==> config.mk <==
export PLATFORM = asap7
export DESIGN_NAME = blowfish_decrypt_memory_core
export DESIGN_NICKNAME = d
export VERILOG_FILES = /design/src/rtl/blowfish_decrypt_memory_core.sv
export SDC_FILE = /design/constraint.sdc
export NUM_CORES = 1
export LEC_CHECK = 0
export BUFFER_PORTS_ARGS = -buffer_cell BUFx2_ASAP7_75t_R
export CAP_MARGIN = 0
export CORE_MARGIN = 1.2
export CORE_UTILIZATION = 40
export CORNER = TC
export CTS_BUF_LIST = BUFx4_ASAP7_75t_R BUFx8_ASAP7_75t_R BUFx16f_ASAP7_75t_R
export DETAILED_ROUTE_END_ITERATION = 8
export HOLD_SLACK_MARGIN = 2.0
export PLACE_DENSITY = 0.63
export SLEW_MARGIN = 30
export SYNTH_ARGS = -nofsm -noshare
export SYNTH_HDL_FRONTEND = slang
export SYNTH_SLANG_ARGS = --single-unit
export TNS_END_PERCENT = 20
==> constraint.sdc <==
# times in ps, capacitances in fF
create_clock -name clk -period 990 [get_ports clk]
set_input_delay 148.5 -clock clk [delete_from_list [all_inputs] [get_ports clk]]
set_output_delay 148.5 -clock clk [all_outputs]
set_load 1 [all_outputs]
==> src/rtl/blowfish_decrypt_memory_core.sv <==
// Iterative two-block Blowfish decryptor reading P/S tables from
// external synchronous-read key-schedule memories.
module blowfish_decrypt_memory_core #(
  parameter int ROUNDS = 16
) (
  input  logic         clk,
  input  logic         rst,
  input  logic         start,
  input  logic [127:0] ct,
  output logic         ready,
  output logic         busy,
  output logic [127:0] pt,
  output logic         pt_valid,
  output logic [4:0]   p_addr,
  input  logic [31:0]  p_data,
  output logic [7:0]   s0_addr,
  output logic [7:0]   s1_addr,
  output logic [7:0]   s2_addr,
  output logic [7:0]   s3_addr,
  input  logic [31:0]  s0_data,
  input  logic [31:0]  s1_data,
  input  logic [31:0]  s2_data,
  input  logic [31:0]  s3_data
);

  typedef enum logic [2:0] {
    IDLE, RND_P, RND_S, RND_F, FIN_P1, FIN_P0, FIN_X, DONE
  } state_t;

  localparam logic [4:0] IDX_TOP = 5'(ROUNDS + 1);

  state_t        state_q, state_d;
  logic [31:0]   xl_q, xl_d;
  logic [31:0]   xr_q, xr_d;
  logic [4:0]    idx_q, idx_d;
  logic          half_q, half_d;
  logic [63:0]   ct_lo_q, ct_lo_d;
  logic [63:0]   tmp_q, tmp_d;
  logic [127:0]  pt_q, pt_d;
  logic          pt_valid_q, pt_valid_d;

  logic [31:0]   xl_p;
  logic [31:0]   f_val;

  // xL after the P-word fetched last cycle is folded in
  assign xl_p  = xl_q ^ p_data;
  assign f_val = ((s0_data + s1_data) ^ s2_data) + s3_data;

  always_comb begin
    state_d    = state_q;
    xl_d       = xl_q;
    xr_d       = xr_q;
    idx_d      = idx_q;
    half_d     = half_q;
    ct_lo_d    = ct_lo_q;
    tmp_d      = tmp_q;
    pt_d       = pt_q;
    pt_valid_d = pt_valid_q;
    p_addr     = 5'd0;
    s0_addr    = 8'd0;
    s1_addr    = 8'd0;
    s2_addr    = 8'd0;
    s3_addr    = 8'd0;
    case (state_q)
      IDLE, DONE: begin
        if (start) begin
          ct_lo_d    = ct[63:0];
          xl_d       = ct[127:96];
          xr_d       = ct[95:64];
          idx_d      = IDX_TOP;
          half_d     = 1'b0;
          pt_valid_d = 1'b0;
          state_d    = RND_P;
        end
      end
      RND_P: begin
        p_addr  = idx_q;
        state_d = RND_S;
      end
      RND_S: begin
        xl_d    = xl_p;
        s0_addr = xl_p[31:24];
        s1_addr = xl_p[23:16];
        s2_addr = xl_p[15:8];
        s3_addr = xl_p[7:0];
        state_d = RND_F;
      end
      RND_F: begin
        xl_d = xr_q ^ f_val;
        xr_d = xl_q;
        if (idx_q == 5'd2) begin
          state_d = FIN_P1;
        end else begin
          idx_d   = idx_q - 5'd1;
          state_d = RND_P;
        end
      end
      FIN_P1: begin
        xl_d    = xr_q;
        xr_d    = xl_q;
        p_addr  = 5'd1;
        state_d = FIN_P0;
      end
      FIN_P0: begin
        xr_d    = xr_q ^ p_data;
        p_addr  = 5'd0;
        state_d = FIN_X;
      end
      FIN_X: begin
        if (!half_q) begin
          tmp_d   = {xl_p, xr_q};
          xl_d    = ct_lo_q[63:32];
          xr_d    = ct_lo_q[31:0];
          idx_d   = IDX_TOP;
          half_d  = 1'b1;
          state_d = RND_P;
        end else begin
          pt_d       = {tmp_q, xl_p, xr_q};
          pt_valid_d = 1'b1;
          state_d    = DONE;
        end
      end
      default: state_d = IDLE;
    endcase
  end

  always_ff @(posedge clk or posedge rst) begin
    if (rst) begin
      state_q    <= IDLE;
      xl_q       <= '0;
      xr_q       <= '0;
      idx_q      <= '0;
      half_q     <= 1'b0;
      ct_lo_q    <= '0;
      tmp_q      <= '0;
      pt_q       <= '0;
      pt_valid_q <= 1'b0;
    end else begin
      state_q    <= state_d;
      xl_q       <= xl_d;
      xr_q       <= xr_d;
      idx_q      <= idx_d;
      half_q     <= half_d;
      ct_lo_q    <= ct_lo_d;
      tmp_q      <= tmp_d;
      pt_q       <= pt_d;
      pt_valid_q <= pt_valid_d;
    end
  end

  assign ready    = (state_q == IDLE) || (state_q == DONE);
  assign busy     = !ready;
  assign pt       = pt_q;
  assign pt_valid = pt_valid_q;

endmodule

Word level (Yosys, flattened, before mapping)
Index checks and enable logic that the tools add are counted.
{"block": "word_totals", "register_bits": 330, "output_inout_bits": 168}
{"block": "classes", "n_eq_ne": 12, "reduce_logical": 17, "n_addsub": 3, "mux": 23, "n_bitwise": 5}
{"op": "32-bit one-hot mux with 5 select lines", "count": 1}
{"op": "32-bit two-way mux", "count": 4}
{"op": "32-bit one-hot mux with 4 select lines", "count": 1}
{"op": "32-bit bitwise XOR", "count": 4}
{"op": "32-bit adder", "count": 2}
{"op": "8-bit two-way mux", "count": 4}
{"op": "3-bit one-hot mux with 7 select lines", "count": 1}
{"op": "5-bit two-way mux", "count": 3}
{"op": "5-bit one-hot mux with 3 select lines", "count": 1}
{"op": "3-bit == test, second input constant", "count": 4}
{"op": "5-bit one-hot mux with 2 select lines", "count": 1}
{"op": "3-bit two-way mux", "count": 3}
{"op": "3-bit AND reduction", "count": 3}
{"op": "2-bit inequality test, second input constant", "count": 4}
{"op": "2-bit AND reduction", "count": 4}
{"op": "3-bit by 2-bit == test with 1-bit output, second input constant", "count": 2}
{"op": "5-bit by 2-bit == test with 1-bit output, second input constant", "count": 1}
{"op": "5-bit nonzero test", "count": 1}
{"op": "5-bit by 1-bit subtractor with 5-bit output, second input constant", "count": 1}
{"op": "1-bit one-hot mux with 2 select lines", "count": 2}
{"op": "4-bit AND reduction", "count": 1}
{"op": "4-bit nonzero test", "count": 1}
{"op": "2-bit OR reduction", "count": 2}
{"op": "3-bit by 1-bit == test with 1-bit output, second input constant", "count": 1}
{"op": "7 further kinds", "count": 8}

Logic depth before layout (Yosys ltp)
Gate-level depths: netlist of the first run.
{"block": "logic_depth", "word_depth": 5, "depth_mapped": 17, "depth_no_buf": 17}

Worst setup path after synthesis of the first run
Ideal clock, no wire load.
{"block": "synth_path", "path_type": "input port to flip-flop", "startpoint": "in s0_data[0]", "endpoint": "reg xl_q[30]", "n_path_buf": 0, "required_time_ps": 981.4, "setup_ps": 8.6, "setup_slack_ps": 338.0, "t_arrival_ps": 643.3, "stages": 17, "path_cell_list": "AND2x2 -> FAx1 -> XNOR2x2 -> FAx1 -> INVx1 -> MAJx2 -> AO31x2 -> AO31x2 -> OA211x2 -> OA31x2 -> AO211x2 -> AO21x1 -> AO211x2 -> AO21x2 -> AO21x1 -> XNOR2x1 -> AO221x2"}
{"block": "synth_via", "elab_chain_len": 5}
{"element": "start, declared", "line_no": "20", "text": "input logic [31:0] s0_data,"}
{"element": "32-bit adder", "line_no": "47", "text": "assign f_val = ((s0_data + s1_data) ^ s2_data) + s3_data;"}
{"element": "32-bit bitwise XOR", "line_no": "47"}
{"element": "32-bit adder", "line_no": "47"}
{"element": "32-bit bitwise XOR", "line_no": "89", "text": "xl_d = xr_q ^ f_val;"}
{"element": "32-bit one-hot mux with 5 select lines", "line_no": "64", "text": "case (state_q)"}
{"element": "end signal, assigned", "line_no": "140", "text": "xl_q <= xl_d;"}
{"element": "end, declared", "line_no": "33", "text": "logic [31:0] xl_q, xl_d;"}
No other way between the ends.
A chain may end at the register's enable or synchronous reset.

Worst setup path after layout of the first run
{"block": "layout_path", "startpoint": "reg state_q[1]", "endpoint": "out p_addr[0]"}
{"block": "layout_via", "elab_chain_len": 2, "word_cells_on_any_way": 3}
{"element": "start, declared", "line_no": "32", "text": "state_t state_q, state_d;"}
{"element": "start signal, assigned", "line_no": "139", "text": "state_q <= state_d;"}
{"element": "3-bit == test or 3-bit by 1-bit == test with 1-bit output (tied branches)", "line_no": "64"}
{"element": "5-bit one-hot mux with 2 select lines (*)", "line_no": "64"}
{"element": "end, declared", "line_no": "14", "text": "output logic [4:0] p_addr,"}
Every way passes the cells marked *; elsewhere a longest branch is shown, timed or not.

==> run_results.csv, run 1 <==
group,metric,value,unit
logic_synthesis,synth_top_area_share,37.4,%
timing,setup_viol,0,
timing,tightest_slew,256,ps
clock_network,cts_buffers,20,
die,die_w,31.3,um
setup_path,cp_cell_sequence,"BUFx3 -> NAND2x1 -> OR2x2 -> OAI21x1 -> BUFx2",
timing,fin_crit,704,ps
cells_and_area,insertedDiodeCount,0,
setup_path,slowest_delay,126,ps
power,p_sw,1.09,mW
timing,fin_ws,286,ps
detailed_routing,num_vias,26310,
power,comb_power_share,56.8,%
power,clkPwrFrac,11.2,%
logic_synthesis,syn_avg_cell_area,0.138,sq um
cells_and_area,fin_util,47.7,%
setup_path,cp.required,842,ps
clock_network,cts_resized,0,
detailed_routing,drt_wl_total,10400,um
clock_network,cts-hold-fix-buffers,0,
clock_network,clockBufferDepth,3,
cells_and_area,syn2layout_area_growth,17.5,%
timing,fin_worst_skew,9.02,ps
cells_and_area,layout.nets,3397,
timing,slew_headroom,19.9,%
logic_synthesis,async_flop_share,100,%
place,routabilityCongestion,0.590,
setup_path,r2r_slack,388,ps
detailed_routing,drc,0,
logic_synthesis,syn_inst,2417,
detailed_routing,wl_per_cell,3.07,um
worst_hold_path,worstHoldPathCells,1,
timing,rsz0062_at_grt,"false",
clock_network,clock-root-buffer,"BUFx8",
logic_synthesis,syn_area,335,sq um
detailed_routing,first_pass_iters,4,
global_route,groute.usage.overall,12.3,%
timing,hold_slack,59.5,ps
global_route,grt_pass1_vias,23488,
worst_hold_path,hp-start,"tmp_q[16]",
global_route,grt_pass1_wl,14700,um
logic_synthesis,yosysWarnings,1,
power,seqPwrFrac,32.0,%
place,post-place-ws,283,ps
detailed_routing,final_antenna_net_count,0,
cells_and_area,design_area,393,sq um
place,place_area,382,sq um
clock_network,clk_latency,93,ps
setup_path,cp_max_fo,40,
die,die_y,31.3,um
place,io_buffers,458,
setup_path,crit_type,"reg2out",
logic_synthesis,yosysTopAreaCell,"DFFASRHQNx1",
logic_synthesis,ys_ff_latch,330,
setup_path,start_kind,"register",
setup_path,r2r_end,"xr_q[21]",
detailed_routing,vias_per_cell,7.77,
power,p_sw_share,40.0,%
setup_path,cp.arrival,556,ps
clock_network,cts_htree_levels,1,
timing,tns,0,ps
worst_hold_path,whs_endpoint,"tmp_q[16]",
die,die_area,981,sq um
cells_and_area,drive_gt1_share,39.8,%
clock_network,cts_tree,"done",
power,internal_power,1.63,mW
power,power.density,6900,nW/um^2
place,dpl.hpwl,8090,um
logic_synthesis,ys_top_cells_by_area,"DFFASRHQNx1 (37%), XNOR2x2 (6.8%), OA21x2 (6.7%)",
logic_synthesis,yosysSeqAreaShare,37.4,%
cells_and_area,n_fill_cell,4328,
die,core_area,825,sq um
logic_synthesis,synth_cell_types,48,
timing,slew_violations,0,
die,pin_count,459,
power,ir_worst_vdd,2120,uV
logic_synthesis,synth_flop_cell,"DFFASRHQNx1",
power,p_leak,271,nW
die,start_util,40.6,%
global_route,grt_max_degree,103,
cells_and_area,final_cells,3384,
setup_path,r2r_start,"state_q[1]",
global_route,overflow,0,
worst_hold_path,min-delay-path-class,"reg2reg",
die,num_rows,106,
detailed_routing,drt_iter0_drc,599,
clock_network,cts_sinks,330,
setup_path,rr_worst_depth,7,
power,power,2.72,mW
place,dp.cells,3337,
timing,hold_viol,0,
setup_path,slowest_stage,"OR2x2",
clock_network,clkTransAtPathRegs,18,ps
timing,max_freq,1420,MHz
clock_network,cts_setup_buffers,0,
timing,timing.final.crit_share,71.1,%
run,drv_cap,0,
setup_path,endpoint_kind,"output pin",
status,status,"finished clean",
[placed cells by master, fill, tap and decap left out, drive strengths merged, types with 69 or more instances in the layout]
cell type / netlist / final
AND2: 122 / 122
AND3: 106 / 106
AO21: 248 / 248
BUF: 159 / 521
DFFASRHQN: 330 / 330
INV: 248 / 256
NAND2: 174 / 174
NOR2: 128 / 128
OA21: 220 / 220
TIEHI: 1 / 330
XNOR2: 152 / 152
XOR2: 69 / 69
[cell type report]
type                    instances  area, sq um  share of cell area [%]
tie cells                     330         14.4                    3.67
repair buffers                495         39.9                    10.1
inverters                     248         10.9                    2.78
clock buffers                  26         7.03                    1.79
flip-flops and latches        330          125                    31.8
clock inverters                10         1.31                   0.334
multi-input cells            1679          187                    47.5
well taps                     266         7.76                    1.97
[worst max-delay path by stage]
stage                           from        end  slack, ps  depth (start not counted)
after CTS                 state_q[1]  p_addr[0]        291                          5
after floorplan           s0_data[0]   xl_q[30]        338                         17
after global routing      state_q[1]  p_addr[0]        269                          5
after detailed placement  s0_data[0]   xl_q[30]        283                         18
after global placement    s0_data[0]   xl_q[30]        288                         18
final                     state_q[1]  p_addr[0]        286                          5
[power groups by stage]
stage          sequential [mW]  combinational (mW)  clock (mW)
4_1_cts                  0.870                1.53       0.305
6_report                 0.869                1.54       0.304
2_1_floorplan            0.807                1.28           0
5_1_grt                  0.881                1.61       0.317
3_5_place_dp             0.880                1.53           0
3_3_place_gp             0.877                1.50           0
[sequential cells by signal (all words and copies together), names as in the netlist, 3 cells and up]
| name | flops |
|---|---|
| state_q | 3 |
| pt | 128 |
| idx_q | 5 |
| ct_lo_q | 64 |
| xl_q | 32 |
| xr_q | 32 |
| tmp_q | 64 |
[cells by family after synthesis]
kind of cell / count (synthesis) / share of synthesized area (%)
compound gates: 790 / 26.6
simple gates: 620 / 16.7
buf+inv: 407 / 6.77
flops: 330 / 37.4
xor+xnor: 221 / 10.6
fa+ha+maj: 48 / 1.93
other cells: 1 / 0.0131
[Yosys cell counts (21+ instances only)]
master       instances
INVx1              248
AND2x2             120
AND3x1             105
AO32x1              36
AO221x1             55
AO22x1              25
MAJx2               46
OR2x2               31
BUFx2              150
OA21x2             220
XNOR2x2            142
XOR2x2              68
OAI21x1             26
AOI211x1            21
AO21x1             243
AOI21x1             65
NOR2x1             128
NAND2x1            174
OA211x2             39
DFFASRHQNx1        330
[layer usage]
| layer | GRT usage, % | wire, um | share of wire, % | vias up |
|---|---|---|---|---|
| M6 | 0.00635 | 0 | 0 | 0 |
| M2 | 27.4 | 3650 | 35 | 14640 |
| M4 | 5.12 | 1400 | 13 | 376 |
| M5 | 4.03 | 600 | 5.8 | 6 |
| M1 | - | - | - | 9256 |
| M7 | 0.0171 | 0 | 0 | - |
| M3 | 24.0 | 4750 | 46 | 2032 |
[worst max-delay path, delay by kind of cell, from the launching register on]
kind	cells	cell delay [ps]
AND/OR/NAND/NOR	2	243
buffers and inverters	2	93
flip-flops	1	62
AO/OA/AOI/OAI	1	42
Power figures use the tool's default switching activity.
==> run 2, diff against run 1 <==
clock period = 590 ps   (was 990 ps; I/O delays follow)
==> run 2 against run 1 <==
  * Sequential cell count unchanged
  * Critical endpoint is now s2_addr[6]
  * Clock skew grew 0.95 ps
  * Critical path depth stayed put
  * Final cell count up 1.5%
  * Register-to-register slack got worse by 300 ps
  * Sequential power up 68%
  * First-iteration DRC count rose by 2.0%
  * Combinational power is 68% higher
  * Via count shrank 0.63%
==> run_results.csv, run 2 (synthesis gave the netlist of run 1 again) <==
group,metric,value,unit
cells_and_area,n_fill_cell,4328,
clock_network,clkTransAtPathRegs,18,ps
timing,hold_viol,0,
timing,tns,0,ps
die,die_w,31.3,um
clock_network,cts_buffers,20,
timing,slew_violations,0,
cells_and_area,final_cells,3436,
cells_and_area,seq_area,125,sq um
timing,slew_headroom,31.2,%
die,pin_count,459,
setup_path,cp.arrival,461,ps
detailed_routing,wirelength_m2,3570,um
setup_path,cp_max_fo,30,
power,p_leak,272,nW
timing,max_freq,1820,MHz
setup_path,slowest_stage,"DFFASRHQNx1",
clock_network,cts_sinks,330,
timing,tightest_slew,220,ps
detailed_routing,drt_wl_total,10300,um
run,drv_cap,0,
clock_network,clockBufferDepth,3,
detailed_routing,dr_wl_m4,1410,um
place,dpl.hpwl,8220,um
place,io_buffers,458,
clock_network,clk_latency,92,ps
setup_path,r2r_slack,90,ps
cells_and_area,layout.nets,3449,
setup_path,crit_type,"reg2out",
clock_network,cts_htree_levels,1,
clock_network,clock-root-buffer,"BUFx8",
timing,fin_ws,40.1,ps
place,routabilityCongestion,0.597,
cells_and_area,design_area,396,sq um
status,status,"finished clean",
global_route,overflow,0,
place,place_area,387,sq um
global_route,grt_max_degree,123,
global_route,grt_pass1_wl,14600,um
timing,fin_crit,550,ps
setup_path,endpoint_kind,"output pin",
detailed_routing,num_vias,26143,
detailed_routing,wl_per_cell,3.00,um
global_route,grt_pass1_vias,23439,
detailed_routing,vias_per_cell,7.61,
detailed_routing,first_pass_iters,5,
setup_path,slowest_delay,101,ps
timing,timing.final.crit_share,93.2,%
worst_hold_path,min-delay-path-class,"in2reg",
setup_path,start_kind,"register",
place,post-place-ws,-31.3,ps
timing,fin_worst_skew,9.97,ps
cells_and_area,syn2layout_area_growth,18.3,%
cells_and_area,drive_gt1_share,40.8,%
cells_and_area,largest_reg_flops,128,
die,start_util,40.6,%
clock_network,cts_tree,"done",
die,core_area,825,sq um
die,die_y,31.3,um
setup_path,cp.required,501,ps
power,ir_worst_vdd,3910,uV
die,die_area,981,sq um
cells_and_area,layout.cells.most_common,"BUFx2",
cells_and_area,fin_util,48.0,%
timing,setup_viol,0,
cells_and_area,insertedDiodeCount,0,
die,num_rows,106,
timing,rsz0062_at_grt,"false",
place,dp.cells,3396,
setup_path,cp_cell_sequence,"INVx1 -> AND3x1 -> BUFx3 -> AND2x2 -> BUFx2",
detailed_routing,drc,0,
global_route,groute.usage.overall,12.2,%
power,power.density,11500,nW/um^2
clock_network,cts_resized,0,
cells_and_area,multi_input_area,187,sq um
detailed_routing,drt_iter0_drc,611,
cells_and_area,final_cell_mix,"BUFx2 (459), DFFASRHQNx1 (330), TIEHIx1 (330)",
detailed_routing,final_antenna_net_count,0,
detailed_routing,dr_wl_m3,4780,um
-- run 2: cell types whose count changed in the layout (fill, tap and decap cells not counted), sizes merged --
cell	change
BUF	+49
INV	+5
CKINVDC	-2
-- run 2: area by class of cell --
| type | instances | share of cell area (%) |
|---|---|---|
| multi-input cells | 1679 | 47.2 |
| clock inverters | 13 | 0.265 |
| well taps | 266 | 1.96 |
| clock buffers | 23 | 1.64 |
| repair buffers | 547 | 10.9 |
| tie cells | 330 | 3.65 |
| inverters | 248 | 2.77 |
| flip-flops and latches | 330 | 31.6 |
-- run 2: report_power, final --
group / internal [mW] / switching, mW
registers: 1.16 / 0.305
clock network: 0.242 / 0.250
logic: 1.33 / 1.26
-- run 2: through the flow --
stage                     hold WS [ps]  total power [mW]
after floorplan                   57.9              3.49
after global placement            60.0              4.02
after detailed placement          60.4              4.05
after CTS                         11.9              4.54
after global routing              11.5              4.69
final                             16.2              4.54
-- run 2: path summary, 6_finish.rpt --
check	end	startpoint	cells after the start
max	s2_addr[6]	state_q[1]	5
min	ct_lo_q[36]	ct[36]	2
max reg2reg	xr_q[19]	state_q[1]	7
min reg2reg	tmp_q[23]	tmp_q[23]	1
max in group asynchronous	pt[36]	rst	6
min in group asynchronous	pt[91]	rst	3
-- run 2: metal layers --
layer / vias to the layer above / GRT usage [%]
M7: - / 0.00570
M6: 0 / 0
M5: 2 / 3.70
M4: 348 / 5.41
M3: 1928 / 24.2
M2: 14509 / 26.6
M1: 9356 / -
-- run 2: timing repair --
action	CTS	global route
hold buffers	1	0
setup buffers	0	0
hold endpoints to repair	2	0
-- run 2: worst max-delay path, delay by kind of cell, from the launching register on --
kind | cells | cell delay, ps
flip-flops | 1 | 101
AND/OR/NAND/NOR | 2 | 105
buffers and inverters | 3 | 143
==> run 3, diff against run 2 <==
GPL_ROUTABILITY_DRIVEN = 0   (was unset)
GPL_TIMING_DRIVEN = 0   (was unset)
MAX_ROUTING_LAYER = M5   (was unset)
==> run 3 against run 2 <==
  * Sequential share of layout area fell by 0.25 points
  * Die area did not move
  * Critical path depth rose by 12
  * Count of clock-buffer cells in the layout rose by 1
  * Worst setup slack got worse by 17 ps
  * Critical path type is now in2reg
  * Critical endpoint is now xl_q[31]
==> run_results.csv, run 3 (synthesis gave the netlist of run 1 again) <==
group,metric,value,unit
status,status,"finished clean",
worst_hold_path,min-delay-path-class,"in2async",
place,dpl.hpwl,9180,um
clock_network,clk_latency,93,ps
detailed_routing,drt_wl_total,11000,um
detailed_routing,vias_per_cell,7.68,
timing,slew_headroom,51.2,%
cells_and_area,n_fill_cell,4504,
global_route,grt_pass1_wl,15300,um
die,core_area,825,sq um
global_route,grt_pass1_vias,24014,
timing,setup_viol,0,
cells_and_area,final_cells,3496,
setup_path,cp.arrival,638,ps
power,p_leak,274,nW
timing,timing.final.crit_share,96.1,%
power,seqPwrFrac,29.7,%
timing,max_freq,1760,MHz
power,power,4.62,mW
clock_network,cts_tree,"done",
detailed_routing,wl_per_cell,3.16,um
setup_path,cp.required,661,ps
setup_path,crit_type,"in2reg",
place,post-place-ws,-67.0,ps
timing,fin_crit,567,ps
place,dp.cells,3465,
die,die_w,31.3,um
cells_and_area,fin_util,48.3,%
die,die_y,31.3,um
timing,hold_viol,0,
clock_network,clkTransAtPathRegs,17,ps
clock_network,cts_htree_levels,1,
global_route,overflow,0,
clock_network,clock-root-buffer,"BUFx8",
timing,tns,0,ps
detailed_routing,first_pass_iters,4,
timing,fin_ws,22.8,ps
setup_path,endpoint_kind,"register",
cells_and_area,seq_area,125,sq um
setup_path,cp_max_fo,4,
die,start_util,40.6,%
clock_network,cts_resized,0,
power,power.density,11600,nW/um^2
power,internal_power,2.74,mW
cells_and_area,largest_reg_flops,128,
cells_and_area,final_cell_mix,"BUFx2 (598), DFFASRHQNx1 (330), TIEHIx1 (330)",
cells_and_area,drive_gt1_share,41.9,%
power,p_sw_share,40.6,%
place,place_area,392,sq um
cells_and_area,insertedDiodeCount,0,
timing,tightest_slew,156,ps
detailed_routing,drc,0,
power,clkPwrFrac,10.3,%
clock_network,cts_setup_buffers,0,
clock_network,clockBufferDepth,3,
cells_and_area,layout.cells.most_common,"BUFx2",
timing,rsz0062_at_grt,"false",
cells_and_area,layout.nets,3513,
timing,fin_worst_skew,11.0,ps
timing,hold_slack,7.36,ps
timing,slew_violations,0,
detailed_routing,drt_iter0_drc,656,
detailed_routing,final_antenna_net_count,0,
global_route,grt_max_degree,70,
power,comb_power_share,60.1,%
die,die_area,981,sq um
clock_network,cts_buffers,19,
cells_and_area,multi_input_area,187,sq um
run,drv_cap,0,
die,pin_count,459,
place,io_buffers,448,
power,p_sw,1.88,mW
global_route,groute.usage.overall,17.1,%
clock_network,cts-hold-fix-buffers,0,
setup_path,start_kind,"input pin",
cells_and_area,syn2layout_area_growth,19.2,%
clock_network,cts_sinks,330,
detailed_routing,num_vias,26849,
die,num_rows,106,
power,ir_worst_vdd,3940,uV
cells_and_area,design_area,399,sq um
[run 3: cell count changes in the layout (fill, tap and decap cells not counted), moves of 2 or more]
cell     previous run  this run
BUFx2             459       598
BUFx3              75         7
BUFx6f              8         1
INVx3               5         1
INVx2               4         1
BUFx16f            18        16
BUFx8               3         5
INVx4               0         2
INVx5               3         1
[run 3: final timing paths]
| kind | start | to | slack, ps | depth (start not counted) |
|---|---|---|---|---|
| worst max-delay path | s0_data[0] | xl_q[31] | 23 | 17 |
| worst min-delay path | rst | pt[115] | 7 | 2 |
| worst max register to register | state_q[0] | xr_q[1] | 161 | 8 |
| worst min register to register | tmp_q[5] | tmp_q[5] | 59 | 1 |
| max in group asynchronous | rst | ct_lo_q[9] | 414 | 4 |
| min in group clk | ct[21] | ct_lo_q[21] | 15 | 2 |
[run 3: area by class of cell]
class | count | area share (%)
plain buffers | 159 | 2.96
clock buffers | 24 | 1.58
flip-flops and latches | 330 | 31.4
repair buffers | 453 | 8.73
multi-input cells | 1679 | 46.9
clock inverters | 7 | 0.219
well taps | 266 | 1.94
inverters | 248 | 2.74
tie cells | 330 | 3.62
[run 3: power groups by stage]
stage	combinational, mW	sequential, mW	clock (mW)
3_5_place_dp	2.75	1.39	0
5_1_grt	2.87	1.39	0.492
6_report	2.77	1.37	0.474
2_1_floorplan	2.14	1.35	0
4_1_cts	2.76	1.37	0.473
3_3_place_gp	2.71	1.39	0
[run 3: routing by layer]
metal	share of wire (%)	GRT usage [%]	routed length, um
M2	33	27.6	3620
M3	48	27.1	5290
M4	14	5.37	1500
M5	5.7	4.11	630
M6	0	-	0
M7	0	-	0
[run 3: worst max-delay path, cell delays in order]
cell and delay (ps):
BUFx2 19, AND2x2 24, FAx1 42, XNOR2x2 40
XNOR2x2 41, AO32x1 32, OA22x2 30, MAJx2 32
NAND3x1 18, AO221x1 36, AND3x1 40, OAI21x1 21
AO21x2 36, AO21x2 32, AOI21x1 32, AND4x1 41
OA31x2 29
